Note: the PDK is modified. The flow below ran on ASAP7 with modified .lib files, in which the cells' delays, pin capacitances and power were randomly rescaled. The results are therefore not those of the original ASAP7. The other PDK files (.lef, .gds, wire RC) are unchanged.

## config.mk

```make
export PLATFORM = asap7
export DESIGN_NAME = tx_frame_scheduler
export DESIGN_NICKNAME = d
export VERILOG_FILES = /design/src/rtl/tx_frame_scheduler.sv
export SDC_FILE = /design/constraint.sdc
export NUM_CORES = 1
export LEC_CHECK = 0
export BC_NLDM_LIB_FILES = /design/modified/asap7sc7p5t_AO_RVT_FF_nldm_211120.lib /design/modified/asap7sc7p5t_INVBUF_RVT_FF_nldm_220122.lib /design/modified/asap7sc7p5t_OA_RVT_FF_nldm_211120.lib /design/modified/asap7sc7p5t_SIMPLE_RVT_FF_nldm_211120.lib /design/modified/asap7sc7p5t_SEQ_RVT_FF_nldm_220123.lib
export BUFFER_PORTS_ARGS = -buffer_cell BUFx2_ASAP7_75t_R
export CORE_MARGIN = 1
export CORE_UTILIZATION = 40
export CORNER = BC
export CTS_CLUSTER_DIAMETER = 40
export DETAILED_ROUTE_END_ITERATION = 8
export GPL_TIMING_DRIVEN = 0
export HOLD_SLACK_MARGIN = 5.0
export PLACE_DENSITY = 0.68
export REMOVE_ABC_BUFFERS = 1
export SETUP_SLACK_MARGIN = 40.0
export SYNTH_ARGS = -nofsm -noshare
export SYNTH_HDL_FRONTEND = slang
export SYNTH_SLANG_ARGS = --single-unit
```

## constraint.sdc

```tcl
# times in ps, capacitances in fF
create_clock -name iclk -period 212 [get_ports iclk]
set_clock_uncertainty 5 [all_clocks]
set_input_delay 10.6 -clock iclk [delete_from_list [all_inputs] [get_ports iclk]]
set_output_delay 10.6 -clock iclk [all_outputs]
set_load 0.5 [all_outputs]
```

## src/rtl/tx_frame_scheduler.sv

```systemverilog
// Round-robin scheduler sharing one Ethernet framer among NREQ frame sources.
// Optional per-source frame/drop counters are built when TX_SCHED_STATS_EN is defined.
//
// Ports:
//   iclk, irst_n        clock, synchronous active-low reset
//   ireq[NREQ]          per-source frame-ready request (level)
//   ilen[NREQ*11]       per-source data-field length, source k at [11k+10:11k]
//   idata[NREQ*8]       per-source current byte, source k at [8k+7:8k]
//   ist[3]              framer state (0 IGP .. 7 FCS)
//   oenable, olen       framer launch controls
//   odata_byte          granted source byte steered to the framer
//   ogrant, ord         one-hot grant, per-source byte-advance strobe
//   odone, odrop        one-cycle completion / rejection pulses
//   obusy               scheduler owns the framer
//   isel, ofrm_cnt,     (TX_SCHED_STATS_EN only) counter read select
//   odrop_cnt           and selected source's frame/drop counts
module tx_frame_scheduler #(
  parameter int NREQ           = 4,
  parameter int IGP_CYCLES     = 12,
  parameter int MAX_LEN        = 1500,
  parameter int LAUNCH_TIMEOUT = 64
) (
  input  logic                iclk,
  input  logic                irst_n,
  input  logic [NREQ-1:0]     ireq,
  input  logic [NREQ*11-1:0]  ilen,
  input  logic [NREQ*8-1:0]   idata,
  input  logic [2:0]          ist,
`ifdef TX_SCHED_STATS_EN
  input  logic [2:0]          isel,
  output logic [15:0]         ofrm_cnt,
  output logic [15:0]         odrop_cnt,
`endif
  output logic                oenable,
  output logic [10:0]         olen,
  output logic [7:0]          odata_byte,
  output logic [NREQ-1:0]     ogrant,
  output logic [NREQ-1:0]     ord,
  output logic [NREQ-1:0]     odone,
  output logic [NREQ-1:0]     odrop,
  output logic                obusy
);

  localparam logic [2:0] S_SYNC   = 3'd0;
  localparam logic [2:0] S_IDLE   = 3'd1;
  localparam logic [2:0] S_CHECK  = 3'd2;
  localparam logic [2:0] S_LAUNCH = 3'd3;
  localparam logic [2:0] S_BUSY   = 3'd4;

  localparam logic [2:0] F_IGP = 3'd0;
  localparam logic [2:0] F_FCS = 3'd7;

  logic [2:0]  state;
  logic [2:0]  ptr;
  logic [2:0]  gidx;
  logic [2:0]  ist_q;
  logic [15:0] wcnt;

  // Sources padded to 8 entries so a 3-bit index is always in range.
  logic [7:0]  req_pad;
  logic [10:0] len_arr [8];
  logic [7:0]  dat_arr [8];

  always_comb begin
    req_pad = '0;
    req_pad[NREQ-1:0] = ireq;
    for (int k = 0; k < 8; k++) begin
      len_arr[k] = '0;
      dat_arr[k] = '0;
    end
    for (int k = 0; k < NREQ; k++) begin
      len_arr[k] = ilen[11*k +: 11];
      dat_arr[k] = idata[8*k +: 8];
    end
  end

  // Scan from the highest offset down so the lowest
  // offset from the pointer wins.
  logic       pick_vld;
  logic [2:0] pick_idx;
  logic [3:0] scan;

  always_comb begin
    pick_vld = 1'b0;
    pick_idx = ptr;
    scan     = '0;
    for (int i = NREQ - 1; i >= 0; i--) begin
      scan = {1'b0, ptr} + 4'(i);
      if (scan >= 4'(NREQ))
        scan = scan - 4'(NREQ);
      if (req_pad[scan[2:0]]) begin
        pick_vld = 1'b1;
        pick_idx = scan[2:0];
      end
    end
  end

  logic [2:0] nxt_ptr;
  logic       len_bad;
  logic       feed;

  assign nxt_ptr = (gidx == 3'(NREQ - 1)) ? 3'd0 : gidx + 3'd1;
  assign len_bad = (olen == 11'd0) || (olen > 11'(MAX_LEN));
  assign feed    = (ist != F_IGP) && (ist != F_FCS);

  always_ff @(posedge iclk) begin
    if (!irst_n) begin
      state   <= S_SYNC;
      ptr     <= '0;
      gidx    <= '0;
      ist_q   <= F_IGP;
      wcnt    <= '0;
      oenable <= 1'b0;
      olen    <= '0;
      ogrant  <= '0;
      odone   <= '0;
      odrop   <= '0;
    end else begin
      ist_q <= ist;
      odone <= '0;
      odrop <= '0;
      case (state)
        S_SYNC: begin
          if (ist == F_IGP) begin
            if (wcnt == 16'(IGP_CYCLES - 1)) begin
              wcnt  <= '0;
              state <= S_IDLE;
            end else begin
              wcnt <= wcnt + 16'd1;
            end
          end else begin
            wcnt <= '0;
          end
        end
        S_IDLE: begin
          if (pick_vld) begin
            gidx   <= pick_idx;
            ogrant <= {{(NREQ-1){1'b0}}, 1'b1} << pick_idx;
            olen   <= len_arr[pick_idx];
            state  <= S_CHECK;
          end
        end
        S_CHECK: begin
          if (len_bad) begin
            odrop  <= ogrant;
            ogrant <= '0;
            ptr    <= nxt_ptr;
            state  <= S_IDLE;
          end else begin
            oenable <= 1'b1;
            wcnt    <= '0;
            state   <= S_LAUNCH;
          end
        end
        S_LAUNCH: begin
          if (ist != F_IGP) begin
            oenable <= 1'b0;
            state   <= S_BUSY;
          end else if (wcnt == 16'(LAUNCH_TIMEOUT - 1)) begin
            // Pointer stays put so the same source retries.
            oenable <= 1'b0;
            odrop   <= ogrant;
            ogrant  <= '0;
            wcnt    <= '0;
            state   <= S_SYNC;
          end else begin
            wcnt <= wcnt + 16'd1;
          end
        end
        S_BUSY: begin
          if (ist == F_IGP && ist_q == F_FCS) begin
            odone  <= ogrant;
            ogrant <= '0;
            ptr    <= nxt_ptr;
            wcnt   <= '0;
            state  <= S_SYNC;
          end
        end
        default: begin
          state <= S_SYNC;
        end
      endcase
    end
  end

  // The framer leaves IGP while still in LAUNCH, so the
  // first preamble cycle already advances the source.
  assign ord = ((state == S_LAUNCH || state == S_BUSY) && feed)
             ? ogrant : '0;

  assign odata_byte = (|ogrant) ? dat_arr[gidx] : 8'h00;

  assign obusy = (state == S_CHECK) || (state == S_LAUNCH) ||
                 (state == S_BUSY);

`ifdef TX_SCHED_STATS_EN
  logic [15:0] frm_cnt [8];
  logic [15:0] drp_cnt [8];

  always_ff @(posedge iclk) begin
    if (!irst_n) begin
      for (int k = 0; k < 8; k++) begin
        frm_cnt[k] <= '0;
        drp_cnt[k] <= '0;
      end
    end else begin
      for (int k = 0; k < NREQ; k++) begin
        if (odone[k] && frm_cnt[k] != 16'hFFFF)
          frm_cnt[k] <= frm_cnt[k] + 16'd1;
        if (odrop[k] && drp_cnt[k] != 16'hFFFF)
          drp_cnt[k] <= drp_cnt[k] + 16'd1;
      end
    end
  end

  assign ofrm_cnt  = frm_cnt[isel];
  assign odrop_cnt = drp_cnt[isel];
`endif

endmodule

```

## asap7_excerpts/config.mk

```make
# From asap7/config.mk (excerpt)
# The design's config.mk overrides what is set with ?=.
export DONT_USE_CELLS          = *x1p*_ASAP7* *xp*_ASAP7*
export DONT_USE_CELLS          += SDF* ICG*
export IO_PLACER_H             ?= M4
export IO_PLACER_V             ?= M5
export PLACE_DENSITY ?= 0.60
export MIN_ROUTING_LAYER       ?= M2
export MIN_CLK_ROUTING_LAYER   ?= M4
export MAX_ROUTING_LAYER       ?= M7
```

## asap7_excerpts/tech.lef

```lef
# From asap7/lef/asap7_tech_1x_201209.lef (excerpt)
LAYER M1
  TYPE ROUTING ;
  DIRECTION VERTICAL ;
  PITCH 0.036 ;
  WIDTH 0.018 ;
END M1
LAYER M2
  TYPE ROUTING ;
  DIRECTION HORIZONTAL ;
  WIDTH 0.018 ;
  PITCH 0.045 0.036 ;
END M2
LAYER M3
  TYPE ROUTING ;
  DIRECTION VERTICAL ;
  PITCH 0.036 ;
  WIDTH 0.018 ;
END M3
LAYER M4
  TYPE ROUTING ;
  DIRECTION HORIZONTAL ;
  PITCH 0.048 ;
  WIDTH 0.024 ;
END M4
LAYER M5
  TYPE ROUTING ;
  DIRECTION VERTICAL ;
  PITCH 0.048 ;
  WIDTH 0.024 ;
END M5
LAYER M6
  TYPE ROUTING ;
  DIRECTION HORIZONTAL ;
  PITCH 0.064 ;
  WIDTH 0.032 ;
END M6
LAYER M7
  TYPE ROUTING ;
  DIRECTION VERTICAL ;
  PITCH 0.064 ;
  WIDTH 0.032 ;
  TYPE ROUTING ;
  DIRECTION VERTICAL ;
END M7
# From asap7/lef/asap7sc7p5t_28_R_1x_220121a.lef (excerpt)
SITE asap7sc7p5t
  CLASS CORE ;
  SIZE 0.054 BY 0.270 ;
END asap7sc7p5t
```

## asap7_excerpts/setRC.tcl

```tcl
# From asap7/setRC.tcl (excerpt)
# Resistance in kohm and capacitance in fF, per um of wire. Final timing uses extracted values instead.
set_layer_rc -layer M2 -resistance 4.62311E-02 -capacitance 1.84542E-01
set_layer_rc -layer M3 -resistance 3.63251E-02 -capacitance 1.53955E-01
set_layer_rc -layer M4 -resistance 2.03083E-02 -capacitance 1.89434E-01
set_layer_rc -layer M5 -resistance 1.93005E-02 -capacitance 1.71593E-01
set_layer_rc -layer M6 -resistance 1.18619E-02 -capacitance 1.76146E-01
set_layer_rc -layer M7 -resistance 1.25311E-02 -capacitance 1.47030E-01
set_wire_rc -signal -resistance 3.23151E-02 -capacitance 1.73323E-01
set_wire_rc -clock -resistance 5.13971E-02 -capacitance 1.44549E-01
```

## asap7_excerpts/modified/cells.lib

```liberty
/* modified .lib: these are not the original PDK's values */
/* An excerpt, not the whole library; the values are the modified ones that the flow read. It holds,
   for a selection of cell families, the type with the most instances after synthesis (run 1). It
   also covers part of the worst setup path after synthesis (run 1). Delay tables are given for some
   arcs of that path, cut to the rows and columns near its slews and loads. Further tables are
   examples, with their first few index points only. All files have the units and conditions of the
   first. Other cells, attributes and tables are omitted. */
/* /design/modified/asap7sc7p5t_AO_RVT_FF_nldm_211120.lib (modified) */
library (asap7sc7p5t_AO_RVT_FF_nldm_211120) {
  delay_model : table_lookup;
  capacitive_load_unit (1,ff);
  leakage_power_unit : "1pW";
  time_unit : "1ps";
  voltage_unit : "1V";
  nom_voltage : 0.77;
  lu_table_template (delay_template_7x7_x1) {
    variable_1 : input_net_transition;
    variable_2 : total_output_net_capacitance;
  }
  power_lut_template (power_template_7x7_x1) {
    variable_1 : input_transition_time;
    variable_2 : total_output_net_capacitance;
  }
  cell (AO21x1_ASAP7_75t_R) {
    area : 0.08748;
    leakage_power () {
      value : 80.3748;
    }
    pin (Y) {
      direction : output;
      function : "(A1 * A2) + (B)";
      max_capacitance : 46.08;
      timing () {
        related_pin : "A1";
        timing_sense : positive_unate;
        timing_type : combinational;
        cell_rise (delay_template_7x7_x1) {
          index_1 ("5, 10");
          index_2 ("0.72, 1.44");
          values ( \
            "9.96746, 11.8062", \
            "10.6772, 12.519" \
          );
        }
      }
      internal_power () {
        related_pin : "B";
        when : "(!A1 * !A2)";
        rise_power (power_template_7x7_x1) {
          index_1 ("5, 10");
          index_2 ("0.72, 1.44, 2.88");
          values ( \
            "0.0685097, 0.0717327, 0.0745278", \
            "0.0652201, 0.0678722, 0.0707652" \
          );
        }
      }
    }
    pin (A1) {
      direction : input;
      capacitance : 0.508407;
    }
    pin (A2) {
      direction : input;
      capacitance : 0.520022;
    }
    pin (B) {
      direction : input;
      capacitance : 0.52026;
    }
  }
}
/* /design/modified/asap7sc7p5t_INVBUF_RVT_FF_nldm_220122.lib (modified) */
library (asap7sc7p5t_INVBUF_RVT_FF_nldm_211120) {
  lu_table_template (delay_template_7x7_x1) {
    variable_1 : input_net_transition;
    variable_2 : total_output_net_capacitance;
  }
  cell (BUFx2_ASAP7_75t_R) {
    area : 0.0729;
    leakage_power () {
      value : 108.723;
    }
    pin (Y) {
      direction : output;
      function : "A";
      max_capacitance : 92.16;
      timing () {
        related_pin : "A";
        timing_sense : positive_unate;
        timing_type : combinational;
        cell_rise (delay_template_7x7_x1) {
          index_1 ("5, 10, 20");
          index_2 ("1.44, 2.88, 5.76");
          values ( \
            "12.833, 15.1458, 19.2469", \
            "14.375, 16.6819, 20.7855", \
            "17.1077, 19.4002, 23.4934" \
          );
        }
      }
    }
    pin (A) {
      direction : input;
      capacitance : 0.444322;
    }
  }
  cell (INVx1_ASAP7_75t_R) {
    area : 0.04374;
    leakage_power () {
      value : 39.1394;
    }
    pin (Y) {
      direction : output;
      function : "!A";
      max_capacitance : 46.08;
      timing () {
        related_pin : "A";
        timing_sense : negative_unate;
        timing_type : combinational;
        cell_rise (delay_template_7x7_x1) {
          index_1 ("5, 10");
          index_2 ("0.72, 1.44");
          values ( \
            "6.02323, 8.31348", \
            "7.73729, 10.2637" \
          );
        }
      }
    }
    pin (A) {
      direction : input;
      capacitance : 0.45809;
    }
  }
}
/* /design/modified/asap7sc7p5t_OA_RVT_FF_nldm_211120.lib (modified) */
library (asap7sc7p5t_OA_RVT_FF_nldm_211120) {
  lu_table_template (delay_template_7x7_x1) {
    variable_1 : input_net_transition;
    variable_2 : total_output_net_capacitance;
  }
  cell (OA211x2_ASAP7_75t_R) {
    area : 0.11664;
    leakage_power () {
      value : 104.376;
    }
    pin (Y) {
      direction : output;
      function : "(A1 * B * C) + (A2 * B * C)";
      max_capacitance : 92.16;
      timing () {
        related_pin : "A1";
        timing_sense : positive_unate;
        timing_type : combinational;
        cell_rise (delay_template_7x7_x1) {
          index_1 ("5, 10");
          index_2 ("1.44, 2.88");
          values ( \
            "13.5513, 15.5704", \
            "14.5451, 16.4972" \
          );
        }
      }
    }
    pin (A1) {
      direction : input;
      capacitance : 0.535754;
    }
    pin (A2) {
      direction : input;
      capacitance : 0.564715;
    }
    pin (B) {
      direction : input;
      capacitance : 0.432647;
    }
    pin (C) {
      direction : input;
      capacitance : 0.442788;
    }
  }
}
/* /design/modified/asap7sc7p5t_SIMPLE_RVT_FF_nldm_211120.lib (modified) */
library (asap7sc7p5t_SIMPLE_RVT_FF_nldm_250407) {
  lu_table_template (delay_template_7x7) {
    variable_1 : input_net_transition;
    variable_2 : total_output_net_capacitance;
  }
  power_lut_template (power_template_7x7) {
    variable_1 : input_transition_time;
    variable_2 : total_output_net_capacitance;
  }
  cell (AND2x2_ASAP7_75t_R) {
    area : 0.08748;
    cell_leakage_power : 145.309;
    leakage_power () {
      value : 145.309;
    }
    pin (Y) {
      direction : output;
      function : "(A * B)";
      max_capacitance : 92.16;
      internal_power () {
        related_pin : "B";
        rise_power (power_template_7x7) {
          index_1 ("5, 10, 20");
          index_2 ("1.44, 2.88");
          values ( \
            "0.43888, 0.453536", \
            "0.432244, 0.445054", \
            "0.423892, 0.431816" \
          );
        }
      }
    }
    pin (A) {
      direction : input;
      capacitance : 0.458077;
    }
    pin (B) {
      direction : input;
      capacitance : 0.467379;
    }
  }
  cell (AND2x4_ASAP7_75t_R) {
    area : 0.1458;
    pin (Y) {
      direction : output;
      function : "(A * B)";
      max_capacitance : 184.32;
      timing () {
        related_pin : "B";
        timing_sense : positive_unate;
        timing_type : combinational;
        cell_rise (delay_template_7x7) {
          index_1 ("5, 10");
          index_2 ("2.88, 5.76");
          values ( \
            "16.1566, 19.027", \
            "17.8322, 20.6982" \
          );
        }
      }
    }
    pin (A) {
      direction : input;
      capacitance : 0.913915;
    }
    pin (B) {
      direction : input;
      capacitance : 0.880713;
    }
  }
  cell (NAND2x1_ASAP7_75t_R) {
    area : 0.08748;
    cell_leakage_power : 75.9437;
    leakage_power () {
      value : 75.9437;
    }
    pin (Y) {
      direction : output;
      function : "(!A) + (!B)";
      max_capacitance : 46.08;
      timing () {
        related_pin : "A";
        timing_sense : negative_unate;
        timing_type : combinational;
        cell_rise (delay_template_7x7) {
          index_1 ("5, 10");
          index_2 ("0.72, 1.44, 2.88");
          values ( \
            "6.97945, 8.78148, 12.2844", \
            "8.45458, 10.2674, 13.7941" \
          );
        }
      }
    }
    pin (A) {
      direction : input;
      capacitance : 0.722917;
    }
    pin (B) {
      direction : input;
      capacitance : 0.723969;
    }
  }
  cell (NOR2x1_ASAP7_75t_R) {
    area : 0.08748;
    cell_leakage_power : 38.992;
    leakage_power () {
      value : 38.992;
    }
    pin (Y) {
      direction : output;
      function : "(!A * !B)";
      max_capacitance : 46.08;
      timing () {
        related_pin : "A";
        timing_sense : negative_unate;
        timing_type : combinational;
        cell_rise (delay_template_7x7) {
          index_1 ("5, 10, 20");
          index_2 ("0.72, 1.44");
          values ( \
            "5.56019, 7.10824", \
            "6.55892, 8.15638", \
            "7.8456, 9.75021" \
          );
        }
      }
    }
    pin (A) {
      direction : input;
      capacitance : 0.751714;
    }
    pin (B) {
      direction : input;
      capacitance : 0.761891;
    }
  }
  cell (OR3x1_ASAP7_75t_R) {
    area : 0.08748;
    cell_leakage_power : 93.9206;
    leakage_power () {
      value : 93.9206;
    }
    pin (Y) {
      direction : output;
      function : "(A) + (B) + (C)";
      max_capacitance : 46.08;
    }
    pin (A) {
      direction : input;
      capacitance : 0.62101;
    }
    pin (B) {
      direction : input;
      capacitance : 0.582528;
    }
    pin (C) {
      direction : input;
      capacitance : 0.613955;
    }
  }
  cell (OR4x1_ASAP7_75t_R) {
    area : 0.10206;
    pin (Y) {
      direction : output;
      function : "(A) + (B) + (C) + (D)";
      max_capacitance : 46.08;
      timing () {
        related_pin : "D";
        timing_sense : positive_unate;
        timing_type : combinational;
        cell_fall (delay_template_7x7) {
          index_1 ("5, 10, 20");
          index_2 ("1.44, 2.88");
          values ( \
            "24.3854, 28.4334", \
            "25.0673, 29.111", \
            "26.3694, 30.413" \
          );
        }
      }
    }
    pin (A) {
      direction : input;
      capacitance : 0.624084;
    }
    pin (B) {
      direction : input;
      capacitance : 0.582963;
    }
    pin (C) {
      direction : input;
      capacitance : 0.581717;
    }
    pin (D) {
      direction : input;
      capacitance : 0.598921;
    }
  }
  cell (XOR2x2_ASAP7_75t_R) {
    area : 0.16038;
    cell_leakage_power : 271.278;
    leakage_power () {
      value : 271.278;
    }
    pin (Y) {
      direction : output;
      function : "(A * !B) + (!A * B)";
      max_capacitance : 92.16;
      timing () {
        related_pin : "B";
        timing_sense : non_unate;
        timing_type : combinational;
        cell_rise (delay_template_7x7) {
          index_1 ("10, 20, 40");
          index_2 ("1.44, 2.88, 5.76");
          values ( \
            "17.5205, 19.3323, 22.416", \
            "19.5631, 21.3732, 24.4585", \
            "22.619, 24.421, 27.5023" \
          );
        }
      }
    }
    pin (A) {
      direction : input;
      capacitance : 0.955993;
    }
    pin (B) {
      direction : input;
      capacitance : 1.03847;
    }
  }
}
/* /design/modified/asap7sc7p5t_SEQ_RVT_FF_nldm_220123.lib (modified) */
library (asap7sc7p5t_SEQ_RVT_FF_nldm_220123) {
  lu_table_template (delay_template_7x7) {
    variable_1 : input_net_transition;
    variable_2 : total_output_net_capacitance;
  }
  power_lut_template (passive_power_template_7x1) {
    variable_1 : input_transition_time;
  }
  cell (DFFHQNx1_ASAP7_75t_R) {
    area : 0.2916;
    leakage_power () {
      value : 135.628;
    }
    pin (QN) {
      direction : output;
      function : "IQN";
      max_capacitance : 46.08;
      timing () {
        related_pin : "CLK";
        timing_sense : non_unate;
        timing_type : rising_edge;
        cell_fall (delay_template_7x7) {
          index_1 ("5, 10");
          index_2 ("2.88, 5.76");
          values ( \
            "34.915, 42.3574", \
            "36.1998, 43.6414" \
          );
        }
      }
    }
    pin (CLK) {
      direction : input;
      capacitance : 0.464589;
      internal_power () {
        when : "(!D * !QN)";
        fall_power (passive_power_template_7x1) {
          index_1 ("5, 10, 20");
          values ( \
            "0.649645, 0.644401, 0.639734" \
          );
        }
      }
    }
    pin (D) {
      direction : input;
      capacitance : 0.553001;
    }
    ff (IQN,IQNN) {
      clocked_on : "CLK";
      next_state : "!D";
    }
  }
}
```

Results with the modified .lib:
# [Yosys cells after proc, flatten, opt, wreduce, memory -nomap -nowiden]
# Cells that the tools add are included.
[classes] eq_ne=18 shift=1 addsub=9 n_mux=61 magnitude_cmp=11 bitwise=2 n_reduce_logical=23
[ops] operator="$mux W16" count=6
[ops] operator="$pmux W16 S4" count=1
[ops] operator="$mux W3" count=17
[ops] operator="$mux W4" count=9
[ops] operator="$bmux W11 S3" count=1
[ops] operator="$bmux W8 S3" count=1
[ops] operator="$mux W8" count=3
[ops] operator="$mux W11" count=2
[ops] operator="$add A16 B1 Y16 const B" count=1
[ops] operator="$eq A16 B4 Y1 const B" count=1
[ops] operator="$eq A16 B6 Y1 const B" count=1
[ops] operator="$lt A3 B4 Y1 const B" count=4
[ops] operator="$ne A2 B2 Y1 const B" count=8
[ops] operator="$pmux W4 S4" count=1
[ops] operator="$pmux W3 S5" count=1
[ops] operator="$bmux W1 S3" count=4
[ops] operator="$ge A4 B3 Y1 const B" count=3
[ops] operator="$sub A3 B3 Y3 const B" count=4
[ops] operator="$gt A11 B11 Y1 const B" count=1
[ops] operator="$logic_not A11 Y1" count=1
[ops] operator="$mux W1" count=11
[ops] operator="$eq A3 B2 Y1 const B" count=3
[ops] operator="$reduce_and A3 Y1" count=3
[ops] operator="$add A3 B2 Y4 const B" count=2
[ops] operator="other kinds (24)" count=36
[totals] word_cells=135 regBits=52 out_inout_bits=37

# [Logic depth before layout (Yosys ltp)]
# Gate-level depths: netlist (run 1).
[depth] depth_word=13 mapped_depth=10 mapped_depth_nobuf=8

# [Worst setup path after synthesis (run 1)]
# No wires, ideal clock.
[synth_path] kind="reg2reg" startpoint="register wcnt[0]" endpoint="register wcnt[15]" slack_ps=-24.8 stages_incl_launch_ff=9 arrival_time_ps=219.3 n_path_buf=0 required_time_ps=194.4 path_cell_list="DFFHQNx1 -> OR2x6 -> OR4x1 -> OR2x6 -> OR5x1 -> OR4x2 -> OR4x1 -> XOR2x2 -> AND2x4"
[synth_between] elab_chain_cells=4 word_cells_on_any_way=8
[synth_rtl] element="from (decl)" line="57" text="logic [15:0] wcnt;"
[synth_rtl] element="from (signal assigned)" line="129" text="wcnt <= wcnt + 16'd1;"
[synth_rtl] element="from (signal assigned)" line="167" text="wcnt <= wcnt + 16'd1;"
[synth_rtl] element="$add A16 B1 Y16 (tied with other cells)" line="129, 167"
[synth_rtl] element="$mux W16, on equally long branches" line="159, 125"
[synth_rtl] element="$mux W16, on equally long branches" line="156, 124"
[synth_rtl] element="$pmux W16 S4 (*)" line="122" text="case (state)"
# Mark *: on every way between the ends. The rest lies on a longest branch, timed or not. The select of a mux whose other input is x is not followed.
# A chain may end at the register's enable or synchronous reset.

# [Worst setup path in the final report (run 1)]
[layout_path] startpoint="register ptr[0]" endpoint="register olen[6]"
[layout_between] elab_chain_cells=13 word_cells_on_any_way=36
[layout_rtl] element="from (decl)" line="54" text="logic [2:0] ptr;"
[layout_rtl] element="from (signal assigned)" line="147" text="ptr <= nxt_ptr;"
[layout_rtl] element="from (signal assigned)" line="174" text="ptr <= nxt_ptr;"
[layout_rtl] element="$add A3 B2 Y4" line="88" text="scan = {1'b0, ptr} + 4'(i);"
[layout_rtl] element="$ge A4 B3 Y1 / $sub A3 B3 Y3 (equally long branches)" line="89, 90"
[layout_rtl] element="$mux W3" line="89" text="if (scan >= 4'(NREQ))"
[layout_rtl] element="$bmux W1 S3" line="91" text="if (req_pad[scan[2:0]]) begin"
[layout_rtl] element="$mux W1 (implied by the code)" line="91"
[layout_rtl] element="$mux W3 (4 in series)" line="91"
[layout_rtl] element="$not A3 Y4 (implied by the code)" line="139" text="olen <= len_arr[pick_idx];"
[layout_rtl] element="$bmux W11 S3" line="139"
[layout_rtl] element="$mux W11 (implied by the code) (2 in series)" line="139"
[layout_rtl] element="to (signal assigned)" line="139"
[layout_rtl] element="to (decl)" line="35" text="output logic [10:0] olen,"
# Several ways; a longest one is shown, not always the timed one. The select of a mux whose other input is x is not followed.

# [The excerpt's cells in the synthesized netlist (run 1)]
[synth_cells_by_type] lib_cell="INVx1" count=55 area_um2=2.406
[synth_cells_by_type] lib_cell="DFFHQNx1" count=52 area_um2=15.163
[synth_cells_by_type] lib_cell="AND2x2" count=48 area_um2=4.199
[synth_cells_by_type] lib_cell="AO21x1" count=39 area_um2=3.412
[synth_cells_by_type] lib_cell="OA211x2" count=27 area_um2=3.149
[synth_cells_by_type] lib_cell="NAND2x1" count=23 area_um2=2.012
[synth_cells_by_type] lib_cell="BUFx2" count=23 area_um2=1.677
[synth_cells_by_type] lib_cell="OR3x1" count=17 area_um2=1.487
[synth_cells_by_type] lib_cell="NOR2x1" count=15 area_um2=1.312
[synth_cells_by_type] lib_cell="OR4x1" count=7 area_um2=0.714
[synth_cells_by_type] lib_cell="XOR2x2" count=6 area_um2=0.962
[synth_cells_by_type] lib_cell="AND2x4" count=1 area_um2=0.146
[synth_cells_by_type] lib_cell="types not in the excerpt (23)" count=113 area_um2=12.714
[synth_cells_by_type] lib_cell="total" count=426 area_um2=49.353

# [Slew, load and delay along the worst setup path after synthesis (run 1)]
# No wires, ideal clock.
[synth_launch] kind="reg2reg" launch_clk_at_ps=0.0
[synth_arcs] lib_cell="DFFHQNx1" pins="CLK->QN" edges="rise->fall" in_slew_ps=0.0 fanout=3 output_load_fF=3.23 arc_delay_ps=34.5
[synth_arcs] lib_cell="OR2x6" pins="A->Y" edges="fall->fall" in_slew_ps=22.1 fanout=5 output_load_fF=3.51 arc_delay_ps=20.4
[synth_arcs] lib_cell="OR4x1" pins="D->Y" edges="fall->fall" in_slew_ps=7.5 fanout=2 output_load_fF=1.60 arc_delay_ps=25.2
[synth_arcs] lib_cell="OR2x6" pins="B->Y" edges="fall->fall" in_slew_ps=12.5 fanout=7 output_load_fF=4.40 arc_delay_ps=18.3
[synth_arcs] lib_cell="OR5x1" pins="E->Y" edges="fall->fall" in_slew_ps=8.2 fanout=2 output_load_fF=1.67 arc_delay_ps=31.0
[synth_arcs] lib_cell="OR4x2" pins="D->Y" edges="fall->fall" in_slew_ps=14.2 fanout=5 output_load_fF=3.80 arc_delay_ps=32.7
[synth_arcs] lib_cell="OR4x1" pins="D->Y" edges="fall->fall" in_slew_ps=15.8 fanout=2 output_load_fF=1.55 arc_delay_ps=26.1
[synth_arcs] lib_cell="XOR2x2" pins="B->Y" edges="fall->rise" in_slew_ps=12.3 fanout=1 output_load_fF=0.88 arc_delay_ps=17.3
[synth_arcs] lib_cell="AND2x4" pins="B->Y" edges="rise->rise" in_slew_ps=5.1 fanout=1 output_load_fF=0.55 arc_delay_ps=13.9
[synth_capture] arrival_time_ps=219.3 required_time_ps=194.4 slack_ps=-24.8

Results with the modified .lib:
==> summary.txt, run 1 <==
Status
  – Status: complete, but fails checks
  – Failing checks: negative setup slack

Floorplan
  – Rows: 40
  – Initial Util: 41.3%
  – Die area: 172 sq um
  – Boundary pin count: 122
  – DIE WIDTH: 13.1 um
  – Die height: 13.1 um
  – Core Region: 120 sq um

Layout
  – P&R area growth vs syn: 52.6%
  – Post-route insts no fill: 750
  – Share of layout cells above drive strength 1: 61.3%
  – Nets: 755
  – Number of diodes: 0

STA
  – Final Hold Vio Count: 0
  – Final Hold Slack: 6.06 ps
  – Slew headroom: 66.9%
  – Tcrit/Tclk final: 102%
  – Worst-margin pin slew: 106 ps
  – Crit path time final: 215 ps
  – RSZ-0062 raised after global routing: yes
  – Slew Limit Fails: 0
  – Setup ws final: -3.45 ps
  – Final Setup Violations: 10
  – Top achievable clock speed: 4640 MHz

Placed design
  – DP Cell Count: 602
  – Input/output buffers: 121
  – Routability cong.: 0.569
  – Placement Setup Slack: -61.0 ps
  – Hpwl dp: 871 um

Worst setup path
  – Slowest stage delay, CP: 42 ps
  – Crit-path cells: BUFx6f, BUFx6f, BUFx6f, AO21x2, AO21x1, OA221x2, OA21x2, AOI21x1, BUFx6f, AND2x4, AO21x1, AO221x1
  – Critical path required time: 245 ps
  – Startpoint Class: flop
  – Critical path's most frequent cell: BUFx6f
  – CP Capture Type: flop
  – CP Data Arrival Time: 249 ps
  – Slowest-stage cell, CP: DFFHQNx2
  – Crit Path Max Fanout: 8
  – Setup CP Type: flop to flop

Drt
  – Routed vias: 4941
  – Wirelength, routed: 1.42 mm
  – DRT Pass-1 Iters: 4
  – DR iter-0 viols: 116
  – Vias per inst: 6.59
  – Post-route ant nets: 0
  – Post-detailed-route wirelength per cell: 1.89 um
  – Post-route DRC: 0

Logic synthesis
  – Post-synthesis sequential area ratio: 30.7%
  – Cell Area, Synth: 49.4 sq um
  – Post-synthesis area per instance: 0.116 sq um
  – #FFs+latches synth: 52
  – Synth unique cells: 35
  – Top_reg_cell synth: DFFHQNx1
  – Synth async-reset ratio: 0%
  – Yosys warns: 1
  – Post-Syn Instances: 426

Power
  – Flop pwr share: 56.7%
  – PwrDens: 7690 nW/um^2
  – Net Sw Frac: 26.4%
  – Clock share of power: 23.7%
  – VDD IR max: 4.56 mV
  – P_int: 0.426 mW
  – Logic pwr share: 19.6%
  – Psw: 0.153 mW
  – Leak pwr: 72.0 nW

Global routing
  – Largest net degree at the start of global routing: 45
  – First-pass GRT wire length: 2.24 mm
  – Overall routing resource usage: 10.1%
  – Grt ovf: 0
  – Vias in the first global route: 4721

Clock network
  – Root Buffer: BUFx4
  – CTS tree: done
  – H-tree depth: 2
  – Cts bufs inserted: 5
  – Skew-Pair Late Insertion Delay: 43 ps
  – Clock sink count: 52
  – Clock buffer depth: 2
  – Clk slew on worst S/H paths: 20 ps

Job
  – Max_cap viols: 0

Worst hold path
  – HP Class: primary input to flop
-- worst paths after layout --
check / slack, ps / to / cells after the start / startpoint
max reg2reg: -3 / olen[6] / 12 / ptr[0]
min reg2reg: 34 / odrop[0] / 2 / ogrant[0]
min: 6 / olen[9] / 4 / ilen[9]
max: -3 / olen[6] / 12 / ptr[0]
-- cell usage in the layout (no fill, tap or decap), drive strengths merged --
cell type | synthesis | routed
AND2 | 49 | 49
AND3 | 36 | 36
AND4 | 8 | 8
AND5 | 1 | 1
AO21 | 39 | 39
AO221 | 9 | 9
AO32 | 3 | 3
AO33 | 4 | 4
AOI21 | 3 | 3
AOI211 | 2 | 2
AOI221 | 1 | 1
BUF | 25 | 263
DFFHQN | 52 | 52
INV | 55 | 57
NAND2 | 23 | 23
NAND3 | 1 | 2
NOR2 | 15 | 15
NOR3 | 1 | 1
OA21 | 14 | 15
OA211 | 27 | 27
OA221 | 1 | 1
OA31 | 1 | 1
OAI21 | 10 | 10
OR2 | 9 | 9
OR3 | 17 | 17
OR4 | 8 | 8
OR5 | 4 | 4
XNOR2 | 2 | 4
XOR2 | 6 | 6
-- stage by stage --
stage | TNS, ps | cell area [sq um] | utilization [%] | total power, mW
6_report | -20.5 | 75.3 | 63.0 | 0.579
5_1_grt | -92.8 | 75.3 | 63.0 | 0.595
4_1_cts | -21.1 | 73.7 | 61.7 | 0.575
3_5_place_dp | -875 | 58.7 | 49.1 | 0.419
3_3_place_gp | -820 | 58.7 | 49.1 | 0.418
2_1_floorplan | -375 | 47.5 | - | 0.386
-- logic make-up after synthesis --
group	count (synthesis)	share of synthesized area, %
xor gates and xnor gates	8	2.60
DFF	52	30.7
and+or+nand+nor	172	32.2
buffers and inverters	80	8.63
AOI/OAI and AO/OA	114	25.8
-- worst max-delay path: cells and delay by family, from the launching register on --
family	cells	cell delay, ps
AND/OR/NAND/NOR	1	16
buffers and inverters	4	56
AO/OA/AOI/OAI	7	89
flip-flops	1	42
-- what timing repair did --
action | CTS | global route
setup endpoints to repair | 57 | 57
pin swaps | 57 | 34
resized for setup | 85 | 9
hold endpoints to repair | 14 | 1
hold buffers | 65 | 1
setup buffers | 58 | 11
cloned | 6 | 0
-- sequential cells by signal, summed over array words and instances (netlist names) --
register	cells
olen	11
wcnt	16
ptr	3
gidx	3
odrop	4
odone	4
state	3
oenable	1
ist_q	3
ogrant	4
-- cell usage after synthesis (7+ instances only) --
cell type,n,area (sq um)
OR3x1,17,1.49
OA211x2,27,3.15
AND2x2,48,4.20
BUFx2,23,1.68
AND3x1,35,3.06
AND4x1,8,0.816
OA21x2,14,1.43
NAND2x1,23,2.01
OR4x1,7,0.714
DFFHQNx1,52,15.2
OAI21x1,10,1.17
NOR2x1,15,1.31
INVx1,55,2.41
AO221x1,9,1.31
AO21x1,39,3.41
-- layout make-up --
cell class	instances	area, sq um
Inverter	55	2.58
Multi-Input combinational cell	298	33.1
Sequential cell	52	15.3
Clock buffer	5	0.510
Clock inverter	2	0.117
Timing Repair Buffer	258	21.4
Tap cell	80	2.33
Fill cell	547	44.2
-- power groups by stage --
stage / logic [mW] / registers [mW] / clock network [mW]
after CTS: 0.108 / 0.329 / 0.138
after global routing: 0.119 / 0.328 / 0.147
after detailed placement: 0.0771 / 0.342 / 0
after global placement: 0.0761 / 0.342 / 0
final: 0.114 / 0.328 / 0.137
after floorplan: 0.0447 / 0.341 / 0
-- layer usage --
metal	routed length (um)	part of all wire [%]	vias up	track usage (%)
M1	-	-	1971	-
M2	485	34	2538	21.5
M3	688	48	358	21.0
M4	181	13	74	3.96
M5	66	4.6	0	3.01
M6	0	0	0	0
M7	0	0	-	0
No activity file was read; power rests on OpenSTA's default activity.
==> run 2: changes to the inputs <==
- CAP_MARGIN: unset -> 20
- PLACE_DENSITY: 0.68 -> 0.66
- clock period: 212 -> 270 ps (I/O delays scaled with it)
Results with the modified .lib:
==> run 2 against run 1 <==
Against the previous run: the flow now finishes without violations; first-iteration DRC count down 7.8%; sequential share of layout area up 2.9 points; count of clock-buffer cells in the layout unchanged; via count down 10%; final cell count down 8.0%; wire length down 18%; flip-flop and latch count unchanged; largest cell class unchanged; largest power group unchanged; highest routed layer unchanged.
==> summary.txt, run 2 (same netlist as run 1, synthesis figures left out) <==
Drt
  – Post-route ant nets: 0
  – DR iter-0 viols: 107
  – Post-route DRC: 0
  – Post-detailed-route wirelength per cell: 1.70 um
  – DRT Pass-1 Iters: 4
  – Wirelength, routed: 1.17 mm
  – Routed vias: 4445
  – Vias per inst: 6.44

Clock network
  – Cts bufs inserted: 5
  – H-tree depth: 2
  – Clock sink count: 52
  – Clk slew on worst S/H paths: 19 ps
  – Root Buffer: BUFx4
  – Skew-Pair Late Insertion Delay: 42 ps
  – Clock buffer depth: 2
  – CTS tree: done

STA
  – Slew Limit Fails: 0
  – Slew headroom: 69.3%
  – Setup ws final: 43.4 ps
  – Final Hold Vio Count: 0
  – Accumulated negative setup slack: 0 ps
  – Tcrit/Tclk final: 83.9%
  – Top achievable clock speed: 4410 MHz
  – Final Setup Violations: 0
  – Final Hold Slack: 5.74 ps
  – Worst-margin pin slew: 98.2 ps
  – RSZ-0062 raised after global routing: no
  – Crit path time final: 227 ps

Global routing
  – Overall routing resource usage: 8.29%
  – First-pass GRT wire length: 1.88 mm
  – Largest net degree at the start of global routing: 44
  – Grt ovf: 0
  – Vias in the first global route: 4421

Worst setup path
  – Register-to-Register Path Depth: 9
  – CP endpoint: olen[5]
  – Startpoint Class: flop
  – Crit Reg-Reg Endpoint: olen[5]
  – Critical path required time: 306 ps
  – Worst R2R Setup Slack: 43 ps
  – Setup CP Type: flop to flop
  – CP Data Arrival Time: 263 ps
  – Crit path launch: ptr[0]
  – Crit Path Max Fanout: 9
  – R2r startpoint: ptr[0]
  – CP Capture Type: flop

Layout
  – Post-route insts no fill: 690
  – Largest reg by FF count: wcnt
  – Largest registers: wcnt (16), olen (11)
  – P&R area growth vs syn: 33.4%
  – Fin util: 55.0%
  – Number of diodes: 0
  – Final Cell Area: 65.8 sq um
  – Filler cells: 672
  – Commonest non-fill, non-tap cell in the layout: BUFx2
  – Max reg flops: 16
  – Most frequent cells in the layout: 182 x BUFx2, 52 x INVx1, 48 x AND2x2, 48 x DFFHQNx1, 39 x AO21x1
  – Share of layout cells above drive strength 1: 54.4%
  – Nets: 694

Placed design
  – Input/output buffers: 121
  – Placement Setup Slack: -2.11 ps
  – Routability cong.: 0.566
  – DP Cell Count: 602
  – Hpwl dp: 888 um
  – Dpl cell area: 58.7 sq um

Floorplan
  – DIE WIDTH: 13.1 um
  – Boundary pin count: 122
  – Initial Util: 41.3%
  – Rows: 40
  – Die area: 172 sq um
  – Core Region: 120 sq um
  – Die height: 13.1 um

Power
  – Leak pwr: 54.0 nW
  – PwrDens: 6750 nW/um^2
  – Pwr Total: 0.444 mW
  – VDD IR max: 3.62 mV

Status
  – Status: finished, final reports clean

Worst hold path
  – HP Class: primary input to flop

Job
  – Max_cap viols: 0
[run 2: changes by cell type in the layout (fill, tap and decap cells not counted), moves of 6 or more]
cell and delta:
AND2x2 +22, AND2x4 -22, BUFx2 +6, BUFx3 -40, BUFx6f -22
[run 2: final cells by class]
| class | instances | area (sq um) | share of cell area, % |
|---|---|---|---|
| Timing Repair Buffer | 201 | 15.0 | 22.9 |
| Multi-Input combinational cell | 294 | 30.0 | 45.7 |
| Tap cell | 80 | 2.33 | 3.54 |
| Inverter | 55 | 2.45 | 3.72 |
| Clock inverter | 3 | 0.204 | 0.310 |
| Clock buffer | 5 | 0.510 | 0.775 |
| Sequential cell | 52 | 15.2 | 23.1 |
[run 2: layer usage]
metal / track usage [%] / vias to the layer above / routed length [um]
M7: 0 / - / 0
M6: 0 / 0 / 0
M5: 3.30 / 0 / 67
M4: 4.17 / 63 / 142
M3: 16.7 / 282 / 547
M2: 16.5 / 2251 / 413
M1: - / 1849 / -
[run 2: critical path, stage by stage (launching register included)]
cell and delay, ps:
DFFHQNx2 37, BUFx2 18, INVx2 12, OR3x1 17
AND4x1 16, OR4x1 27, AND3x4 30, AND2x2 25
OA211x2 20, AO221x1 17
[run 2: how the worst min path moves through the flow]
stage / startpoint / to / slack (ps) / depth (start not counted)
CTS: ilen[1] / olen[1] / 5 / 4
detailed placement: ogrant[0] / odrop[0] / 27 / 1
global placement: ogrant[0] / odrop[0] / 27 / 1
finish: ilen[39] / olen[6] / 6 / 4
floorplan: irst_n / oenable / 7 / 1
global route: ilen[36] / olen[3] / 6 / 4
[run 2: what timing repair did]
action | CTS | global route
setup endpoints to repair | 26 | 12
pin swaps | 1 | 3
hold endpoints to repair | 14 | 1
hold buffers | 59 | 1
resized for setup | 6 | 3
setup buffers | 7 | 13
[run 2: where the power goes]
group | switching, mW | internal (mW) | total, mW
clock network | 0.0826 | 0.0286 | 0.111
logic | 0.0327 | 0.0424 | 0.0751
registers | 0.000505 | 0.257 | 0.258
==> run 3: changes to the inputs <==
- PLACE_DENSITY: 0.66 -> 0.68
- clock period: 270 -> 190 ps (I/O delays scaled with it)
Results with the modified .lib:
==> run 3 against run 2 <==
Against the previous run: critical endpoint is now olen[10]; critical path depth is the same; register-to-register slack lost 69 ps; worst setup slack lost 69 ps; clock power grew 39%; the run now ends with negative setup slack unresolved; first-iteration DRC count shrank 20%; non-clock buffer count grew 57; sequential share of layout area shrank 2.9 points; combinational power grew 70%; die area is the same; critical path type unchanged.
==> summary.txt, run 3 (same netlist as run 1, synthesis figures left out) <==
Power
  – P_int: 0.476 mW
  – Logic pwr share: 19.7%
  – Net Sw Frac: 26.6%
  – PwrDens: 8620 nW/um^2
  – VDD IR max: 5.24 mV
  – Flop pwr share: 56.5%
  – Leak pwr: 71.8 nW
  – Psw: 0.172 mW
  – Clock share of power: 23.8%
  – Pwr Total: 0.648 mW

Clock network
  – Clock buffer depth: 2
  – CTS tree: done
  – H-tree depth: 2
  – Clk slew on worst S/H paths: 20 ps
  – Skew-Pair Late Insertion Delay: 44 ps
  – Clock sink count: 52
  – Root Buffer: BUFx4
  – Cts bufs inserted: 5

STA
  – Slew headroom: 64.7%
  – Crit path time final: 216 ps
  – Tcrit/Tclk final: 114%
  – Setup ws final: -25.9 ps
  – Final Setup Violations: 36
  – Top achievable clock speed: 4630 MHz
  – Worst-margin pin slew: 113 ps
  – Final Hold Slack: 5.43 ps
  – Final Hold Vio Count: 0
  – Slew Limit Fails: 0
  – RSZ-0062 raised after global routing: yes

Drt
  – DR iter-0 viols: 86
  – Vias per inst: 6.65
  – Post-route ant nets: 0
  – DRT Pass-1 Iters: 4
  – Post-detailed-route wirelength per cell: 1.87 um
  – Routed vias: 4990
  – Wirelength, routed: 1.40 mm
  – Post-route DRC: 0

Worst setup path
  – CP Data Arrival Time: 253 ps
  – CP Capture Type: flop
  – Startpoint Class: flop
  – Critical path required time: 227 ps
  – Register-to-Register Path Depth: 9
  – Setup CP Type: flop to flop
  – Worst R2R Setup Slack: -26 ps
  – Crit Path Max Fanout: 8

Floorplan
  – Die area: 172 sq um
  – Rows: 40
  – DIE WIDTH: 13.1 um
  – Boundary pin count: 122
  – Initial Util: 41.3%
  – Core Region: 120 sq um
  – Die height: 13.1 um

Layout
  – Filler cells: 549
  – Share of layout cells above drive strength 1: 61.3%
  – Number of diodes: 0
  – Most frequent cells in the layout: 178 x BUFx2, 55 x BUFx3, 49 x INVx1
  – Largest registers: wcnt (16), olen (11)
  – Final Cell Area: 75.2 sq um
  – FF+latch area: 15.3 sq um
  – Max reg flops: 16
  – Nets: 755
  – P&R area growth vs syn: 52.4%
  – Commonest non-fill, non-tap cell in the layout: BUFx2
  – Largest reg by FF count: wcnt
  – Area occupied by multi-input gates: 33.0 sq um

Global routing
  – First-pass GRT wire length: 2.23 mm
  – Largest net degree at the start of global routing: 45
  – Vias in the first global route: 4756
  – Overall routing resource usage: 10.1%
  – Grt ovf: 0

Status
  – Status: complete, but fails checks
  – Failing checks: negative setup slack

Placed design
  – Hpwl dp: 871 um
  – Dpl cell area: 58.7 sq um
  – Routability cong.: 0.569
  – Input/output buffers: 121

Worst hold path
  – HP Class: primary input to flop
  – Hold Path Depth: 4

Job
  – Max_cap viols: 0
## run 3: cell count changes in the layout (fill, tap and decap cells not counted), sizes merged
cell,previous run,this run
BUF,206,263
INV,58,57
NAND3,1,2
OA21,14,15
XNOR2,2,4
## run 3: final cells by class
cell class                 instances  area share (%)
clock buffer                       5           0.678
clock inverter                     2           0.155
inverter                          55            3.47
multi-input combinational        298            43.9
sequential                        52            20.3
tap                               80            3.10
timing repair buffer             258            28.5
## run 3: routing by layer
| layer | vias to the layer above | global-route usage [%] | routed length [um] |
|---|---|---|---|
| M3 | 371 | 20.8 | 682 |
| M1 | 1970 | - | - |
| M5 | 0 | 3.18 | 65 |
| M7 | - | 0 | 0 |
| M2 | 2576 | 21.3 | 484 |
| M6 | 0 | 0 | 0 |
| M4 | 73 | 3.84 | 172 |
## run 3: worst max-delay path: stages (launching register included)
cell and delay, ps:
DFFHQNx2 43, BUFx6f 16, INVx4 9, OR3x1 10, AND4x1 27, AO32x2 25, XNOR2x2 24, AND2x4 20
OR3x1 15, OA211x2 17
## run 3: per-stage QoR
step	setup TNS (ps)	instances	util [%]	worst slack, ps
6_report	-600	750	62.9	-25.9
3_3_place_gp	-1594	602	49.1	-81.5
3_5_place_dp	-1659	602	49.1	-83.0
4_1_cts	-589	739	61.7	-28.5
5_1_grt	-800	750	62.9	-30.2
2_1_floorplan	-965	401	-	-55.0
## run 3: power groups by stage
stage | clock [mW] | sequential (mW) | combinational, mW
final | 0.154 | 0.366 | 0.128
after global routing | 0.164 | 0.366 | 0.134
after CTS | 0.154 | 0.367 | 0.121
after detailed placement | 0 | 0.381 | 0.0860
after global placement | 0 | 0.381 | 0.0849
after floorplan | 0 | 0.381 | 0.0499
## run 3: repair_timing
item                                   in CTS  in global routing
gates resized for setup                    86                  9
setup endpoints to repair                  57                 57
cloned                                      6                  0
setup buffers                              58                  9
pin swaps                                  59                 35
endpoints found under the hold margin      14                  2
hold buffers                               66                  2
## run 3: path summary, 6_finish.rpt
check	startpoint	end
worst min-delay path	ilen[20]	olen[9]
worst max-delay path	ptr[0]	olen[10]
worst min register to register	ogrant[0]	odrop[0]
worst max register to register	ptr[0]	olen[10]
